===== src/rtl/sub8_bin_bout_stream.sv =====
// Streaming multi-limb subtractor: A - B over limb-serial operands, LS limb
// first. Borrow and the running all-zero flag carry across limbs in
// registers, and a single output register provides the valid/ready stage.
module sub8_bin_bout_stream #(
  parameter int width = 8
) (
  input  logic             CLK,
  input  logic             ASYNCRESETN,
  input  logic [width-1:0] I0,
  input  logic [width-1:0] I1,
  input  logic             BIN,
  input  logic             I_VALID,
  input  logic             I_LAST,
  output logic             I_READY,
  output logic [width-1:0] O,
  output logic             O_LAST,
  output logic             BOUT,
  output logic             ZERO,
  output logic             O_VALID,
  input  logic             O_READY
);

  typedef enum logic {ST_FIRST = 1'b0, ST_MID = 1'b1} state_e;

  state_e           state_q, state_d;
  logic             borrow_q, zero_q;
  logic [width-1:0] o_q;
  logic             o_last_q, bout_q, zero_out_q, o_valid_q;

  logic             in_xfer, out_xfer;
  logic             bin_eff, limb_b, limb_zero, zacc;
  logic [width:0]   diff;

  assign in_xfer  = I_VALID & I_READY;
  assign out_xfer = o_valid_q & O_READY;

  // Limb arithmetic: borrow-in comes from BIN only on the first limb.
  always_comb begin
    bin_eff   = (state_q == ST_FIRST) ? BIN : borrow_q;
    diff      = {1'b0, I0} - {1'b0, I1} - {{width{1'b0}}, bin_eff};
    limb_b    = diff[width];
    limb_zero = (diff[width-1:0] == '0);
    zacc      = ((state_q == ST_FIRST) ? 1'b1 : zero_q) & limb_zero;
  end

  // State register.
  always_ff @(posedge CLK or negedge ASYNCRESETN) begin
    if (!ASYNCRESETN) state_q <= ST_FIRST;
    else              state_q <= state_d;
  end

  // Next state: the last limb always returns to FIRST so the next op uses BIN.
  always_comb begin
    state_d = state_q;
    if (in_xfer) state_d = I_LAST ? ST_FIRST : ST_MID;
  end

  // Cross-limb borrow and zero accumulation; both hold while stalled.
  always_ff @(posedge CLK or negedge ASYNCRESETN) begin
    if (!ASYNCRESETN) begin
      borrow_q <= 1'b0;
      zero_q   <= 1'b1;
    end else if (in_xfer) begin
      borrow_q <= I_LAST ? 1'b0 : limb_b;
      zero_q   <= zacc;
    end
  end

  // Output register: loads on input transfer, drops valid once drained.
  always_ff @(posedge CLK or negedge ASYNCRESETN) begin
    if (!ASYNCRESETN) begin
      o_q        <= '0;
      o_last_q   <= 1'b0;
      bout_q     <= 1'b0;
      zero_out_q <= 1'b0;
      o_valid_q  <= 1'b0;
    end else if (in_xfer) begin
      o_q        <= diff[width-1:0];
      o_last_q   <= I_LAST;
      bout_q     <= I_LAST & limb_b;
      zero_out_q <= I_LAST & zacc;
      o_valid_q  <= 1'b1;
    end else if (out_xfer) begin
      o_valid_q  <= 1'b0;
    end
  end

  // Outputs; ready depends on O_READY and registered state only, never I_VALID.
  always_comb begin
    I_READY = ~o_valid_q | O_READY;
    O       = o_q;
    O_LAST  = o_last_q;
    BOUT    = bout_q;
    ZERO    = zero_out_q;
    O_VALID = o_valid_q;
  end

endmodule


===== config.mk =====
export PLATFORM = ihp-sg13g2
export DESIGN_NAME = sub8_bin_bout_stream
export DESIGN_NICKNAME = d
export VERILOG_FILES = /design/src/rtl/sub8_bin_bout_stream.sv
export SDC_FILE = /design/constraint.sdc
export NUM_CORES = 1
export LEC_CHECK = 0
export BUFFER_PORTS_ARGS = -buffer_cell sg13g2_buf_4
export CORE_AREA = 24 24 87 90
export CTS_CLUSTER_SIZE = 5
export DETAILED_ROUTE_END_ITERATION = 6
export DIE_AREA = 0 0 111 114
export GPL_ROUTABILITY_DRIVEN = 1
export PLACE_DENSITY = 0.78
export SLEW_MARGIN = 20
export SYNTH_ARGS = -nofsm -noshare
export SYNTH_HDL_FRONTEND = slang
export SYNTH_SLANG_ARGS = --single-unit

===== constraint.sdc =====
create_clock -name CLK -period 1.58 [get_ports CLK]
set_input_delay 0 -clock CLK [delete_from_list [all_inputs] [get_ports CLK]]
set_output_delay 0 -clock CLK [all_outputs]
set_load 0.05 [all_outputs]

Word level (Yosys, flattened, before mapping)
Index checks and enable logic that the tools add are counted.

Add/subtract/negate cells: 2. $mul: 0. Div/mod/pow operators: 0. Order comparisons: 0. Equality and inequality tests: 0. Shift-type cells: 0. Muxes and demuxes: 6. Bitwise logic cells: 7. Reduce and logical (&&, ||, !) cells: 2.

Operator list (count): 8-bit by 8-bit subtractor with 9-bit output (1); 9-bit by 1-bit subtractor with 9-bit output (1); 8-bit logical NOT (1); 1-bit 2-to-1 mux (6); 1-bit bitwise AND (5); 2-bit nonzero test (1); 1-bit NOT (1); 1-bit bitwise OR (1).

Flip-flop bits (word level): 15. Bits in latches: 0. RAM bits: 0. Memory bits (read-only): 0. Input bits: 22. Output and inout port bits: 13. Memories kept: 0.

Longest topological paths before layout
Depth in word-level cells: 5. Depth in mapped cells: 8.

Worst setup path before layout
No wires, ideal clock.

Path type: register -> register. Start point: register o_valid_q (netlist: O_VALID). End point: register o_last_q (netlist: O_LAST). Arrival: 1.250 ns. Path slack: 0.211 ns. Stages on the path, launching flop included: 5. Period minus slack after synthesis: 1.369 ns. Cell sequence: dfrbpq_1 > nand2b_1 > nand2_1 > buf_1 > a21o_1.

Cells in the longest elaborated chain, start to end: 3.

RTL lines: start: declaration (RTL line 28) `logic o_last_q, bout_q, zero_out_q, o_valid_q;`; start signal: assignment (RTL line 76) `o_valid_q <= 1'b0;`; start signal: assignment (RTL line 82) `o_valid_q <= 1'b1;`; start signal: assignment (RTL line 84) `o_valid_q <= 1'b0;`; 1-bit NOT (RTL line 90) `I_READY = ~o_valid_q | O_READY;`; 1-bit bitwise OR (RTL line 90); net I_READY (RTL line 14) `output logic I_READY,`; 1-bit bitwise AND (RTL line 34) `assign in_xfer = I_VALID & I_READY;`; end signal: assignment (RTL line 73) `o_last_q <= 1'b0;`; end signal: assignment (RTL line 79) `o_last_q <= I_LAST;`; end: declaration (RTL line 28).

The timed path passes the listed nets, and every way through them passes these cells. A chain may end at the register's enable or synchronous reset.

Worst setup path after layout
Start point: register state_q. End point: register zero_out_q (netlist: ZERO).

Cells in the longest elaborated chain, start to end: 5. Elaborated cells between the ends (all ways): 6. Classes of those cells: add/sub: 1; mux: 2; bitwise: 2; reduce/logical: 1.

RTL lines: start: declaration (RTL line 25) `state_e state_q, state_d;`; start signal: assignment (RTL line 49) `else state_q <= state_d;`; 1-bit 2-to-1 mux (RTL line 39) `bin_eff = (state_q == ST_FIRST) ? BIN : borrow_q;`; 9-bit by 1-bit subtractor with 9-bit output (RTL line 40) `diff = {1'b0, I0} - {1'b0, I1} - {{width{1'b0}}, bin_eff};`; 8-bit logical NOT (RTL line 42) `limb_zero = (diff[width-1:0] == '0);`; 1-bit bitwise AND (*) (RTL line 43) `zacc = ((state_q == ST_FIRST) ? 1'b1 : zero_q) & limb_zero;`; 1-bit bitwise AND (*) (RTL line 81) `zero_out_q <= I_LAST & zacc;`; end signal: assignment (RTL line 81); end: declaration (RTL line 28).

Every way passes the cells marked *; elsewhere a longest branch is shown, timed or not.

==> run_results.csv <==
group,metric,value,unit
power,static-leakage-power,91.6,nW
final_layout,postLayoutCellArea,2640,sq um
synthesis,synth.ff_latch_count,15,
sta,timing.clock.skew,3.35,ps
floorplanning,io_pins,35,
clock_tree,cts_tree,"built",
sta,setup-violations-final,0,
sta,fmax,687,MHz
synthesis,synth.top_cell.area_share,36.9,%
clock_tree,worstSkewPairLatency,180,ps
floorplanning,initial_core_util,52.4,%
worst_setup_path,timing.critical_path.to,"ZERO",
detailed_routing,drc,0,
sta,tightest_slew,251,ps
grt,grt_antenna_before_repair,0,
final_layout,fillers,193,
power,p_per_area,439,nW/um^2
clock_tree,htree_levels,2,
worst_setup_path,critPathArrivalTime,1520,ps
floorplanning,placementRows,16,
final_layout,layout_commonest_cell,"sg13g2_buf_4",
floorplanning,fp.coreArea,3800,sq um
clock_tree,cts.root.buffer_cell,"sg13g2_buf_2",
place,gp_congestion,0.502,
detailed_routing,drtIter0Drc,64,
floorplanning,die_area,12700,sq um
grt,grt_use_metal4,0,%
worst_setup_path,setup.worst_path.start,"state_q",
sta,finalHoldViolCount,0,
clock_tree,cts_made_buffers,5,
floorplanning,die_w,111,um
sta,max_transition_margin,90.0,%
detailed_routing,length_of_the_first_detailed_routing_pass_in_iterations,4,
job,max_cap_viol_count,0,
worst_setup_path,timing.setup.critical_path_class,"register to register",
detailed_routing,detailroute.wirelength.metal4,40,um
floorplanning,die_height,114,um
sta,drv_fanout,0,
grt,global_routing_metal3_resource_utilization,7.64,%
place,dp.final_hpwl,3590,um
detailed_routing,vias_per_cell,5.80,
detailed_routing,detail_route.wl_per_cell,22.7,um
worst_setup_path,start_kind,"register",
status,run_status,"finished, final reports clean",
final_layout,drive_above_1_share,24.5,%
clock_tree,cts.reportedPaths.clkPinSlew,50,ps
worst_setup_path,critical_path.reg2reg.startpoint,"state_q",
grt,global_route.peak_usage_layer,"Metal2",
synthesis,postSynthAreaPerCell,14.3,sq um
worst_hold_path,hp-class,"primary input to register",
sta,slew_violations,0,
power,post-layout-total-power,1.16,mW
detailed_routing,final_antenna_net_count,0,
place,portBuffers,34,
grt,grt_pass1_wl,7030,um
detailed_routing,totalWireLength,4270,um
synthesis,synth-seq-area-share,36.9,%
worst_setup_path,cp_data_required_time,1640,ps
final_layout,final_cell_mix,"sg13g2_buf_4 (34), sg13g2_dfrbpq_1 (15), sg13g2_nand2_1 (13), sg13g2_o21ai_1 (13)",
synthesis,synth.lib_cells_used.distinct,26,
final_layout,final_nets,211,
final_layout,flow.area_growth_from_synthesis,32.2,%
place,dpl_cell_area,2510,sq um
worst_setup_path,r2r.worst_path.cells,8,
sta,finalSetupTns,0,ps
clock_tree,clk_path_buf_depth,2,
synthesis,postSynthCellCount,139,
synthesis,synth.net_count,161,
worst_setup_path,timing.critical_path.fanout_max,6,
power,vdd_drop_max,4.21,mV
synthesis,netlist_top_cells_area,"sg13g2_dfrbpq_1 (37%), sg13g2_xnor2_1 (7.3%), sg13g2_o21ai_1 (5.9%)",
synthesis,syn_area,1990,sq um
grt,grt-ovfl-total,0,
floorplanning,tap-cell-count,0,
grt,grtUsageTotal,5.01,%
final_layout,layout.core_utilization,69.3,%
sta,period_needed,1460,ps
detailed_routing,routed-via-count,1091,
worst_setup_path,reg2reg_setup_slack,120,ps
sta,post-route-period-util,92.1,%
worst_setup_path,worstReg2RegEnd,"ZERO",
synthesis,synth.yosys.warnings,1,
worst_setup_path,worst_setup_path_end_kind,"register",
grt,use_metal2,13.2,%
grt,maximum_number_of_pins_on_one_net_before_global_route_repair,8,
detailed_routing,metal3RoutedLength,1760,um
synthesis,synth_top_area_cell,"sg13g2_dfrbpq_1",
grt,first_global_vias,1156,
detailed_routing,wirelength_metal2,2470,um
final_layout,antennaDiodeCount,0,
clock_tree,clock_sink_count,15,
## state kept, by name, summed over array words and instances (netlist names)
| name | cells |
|---|---|
| ZERO | 1 |
| O_VALID | 1 |
| O | 8 |
| O_LAST | 1 |
| BOUT | 1 |
| borrow_q | 1 |
| zero_q | 1 |
| state_q | 1 |
## critical path: stages, from the launching register on
cell             delay, ps
sg13g2_dfrbpq_1        230
sg13g2_a21oi_1         140
sg13g2_a221oi_1        260
sg13g2_o21ai_1         110
sg13g2_buf_2           110
sg13g2_a22oi_1         110
sg13g2_nor4_2           70
sg13g2_nor4_2          160
sg13g2_a21o_1          140
## worst min path at each step
| stage | from | slack, ps | depth (start not counted) | endpoint |
|---|---|---|---|---|
| 2_1_floorplan | I_LAST | 80 | 1 | state_q |
| 3_3_place_gp | I_VALID | 170 | 2 | O_VALID |
| 3_5_place_dp | I_LAST | 160 | 2 | state_q |
| 4_1_cts | I0[6] | 50 | 3 | O[6] |
| 5_1_grt | I0[6] | 50 | 3 | O[6] |
| 6_report | I0[6] | 60 | 3 | O[6] |
## cell type report
type	count	area [sq um]	area share, %
multi-input cells	112	1190	45.2
flip-flops and latches	15	735	27.9
repair buffers	45	604	22.9
inverters	10	54.4	2.06
clock buffers	5	45.4	1.72
clock inverters	1	5.44	0.206
## cell families (layout without fill, tap and decap cells)
group,after synthesis,count (layout),synth area share [%]
AOI/OAI and AO/OA,35,35,18.4
xor gates and xnor gates,15,15,10.9
buffers and inverters,12,61,3.46
DFF,15,15,36.9
muxes,3,3,2.73
and+or+nand+nor,59,59,27.7
## power breakdown
group          switching, mW  internal [mW]
registers             0.0258          0.589
clock network         0.0802         0.0642
logic                  0.227          0.170
total                  0.333          0.823
## cells in the mapped netlist
cell / count
sg13g2_buf_1: 2
sg13g2_and2_1: 3
sg13g2_nor2_1: 11
sg13g2_mux2_1: 3
sg13g2_nand4_1: 2
sg13g2_xnor2_1: 10
sg13g2_nand2_1: 13
sg13g2_a22oi_1: 2
sg13g2_and4_1: 1
sg13g2_nand2b_1: 8
sg13g2_nor4_2: 2
sg13g2_nand3b_1: 2
sg13g2_dfrbpq_1: 15
sg13g2_a21oi_1: 10
sg13g2_nor3_1: 1
sg13g2_or2_1: 1
sg13g2_nor2b_1: 7
sg13g2_nand3_1: 4
sg13g2_o21ai_1: 13
sg13g2_and3_1: 2
sg13g2_nor2b_2: 1
sg13g2_inv_1: 10
sg13g2_xor2_1: 5
sg13g2_a21o_1: 5
sg13g2_a221oi_1: 5
sg13g2_nor3_2: 1
## layer usage
metal | part of all wire, % | vias up
Metal2 | 58 | 487
Metal4 | 0.94 | 0
Metal1 | - | 595
Metal3 | 41 | 9
Metal5 | 0 | -
## timing repair
action | in CTS | in global routing
hold buffers | 3 | 0
gates resized for setup | 0 | 1
setup endpoints to repair | 0 | 6
setup buffers | 0 | 3
hold endpoints to repair | 4 | 0
## metrics by stage
| stage | setup WS, ps | instances | hold WS [ps] |
|---|---|---|---|
| after global routing | -24.8 | 188 | 52.0 |
| after detailed placement | 77.7 | 176 | 163 |
| after floorplan | 211 | 139 | 81.7 |
| after global placement | 146 | 176 | 170 |
| final | 124 | 188 | 55.7 |
| after CTS | 61.6 | 185 | 46.7 |
(Power assumes the default switching activity.)
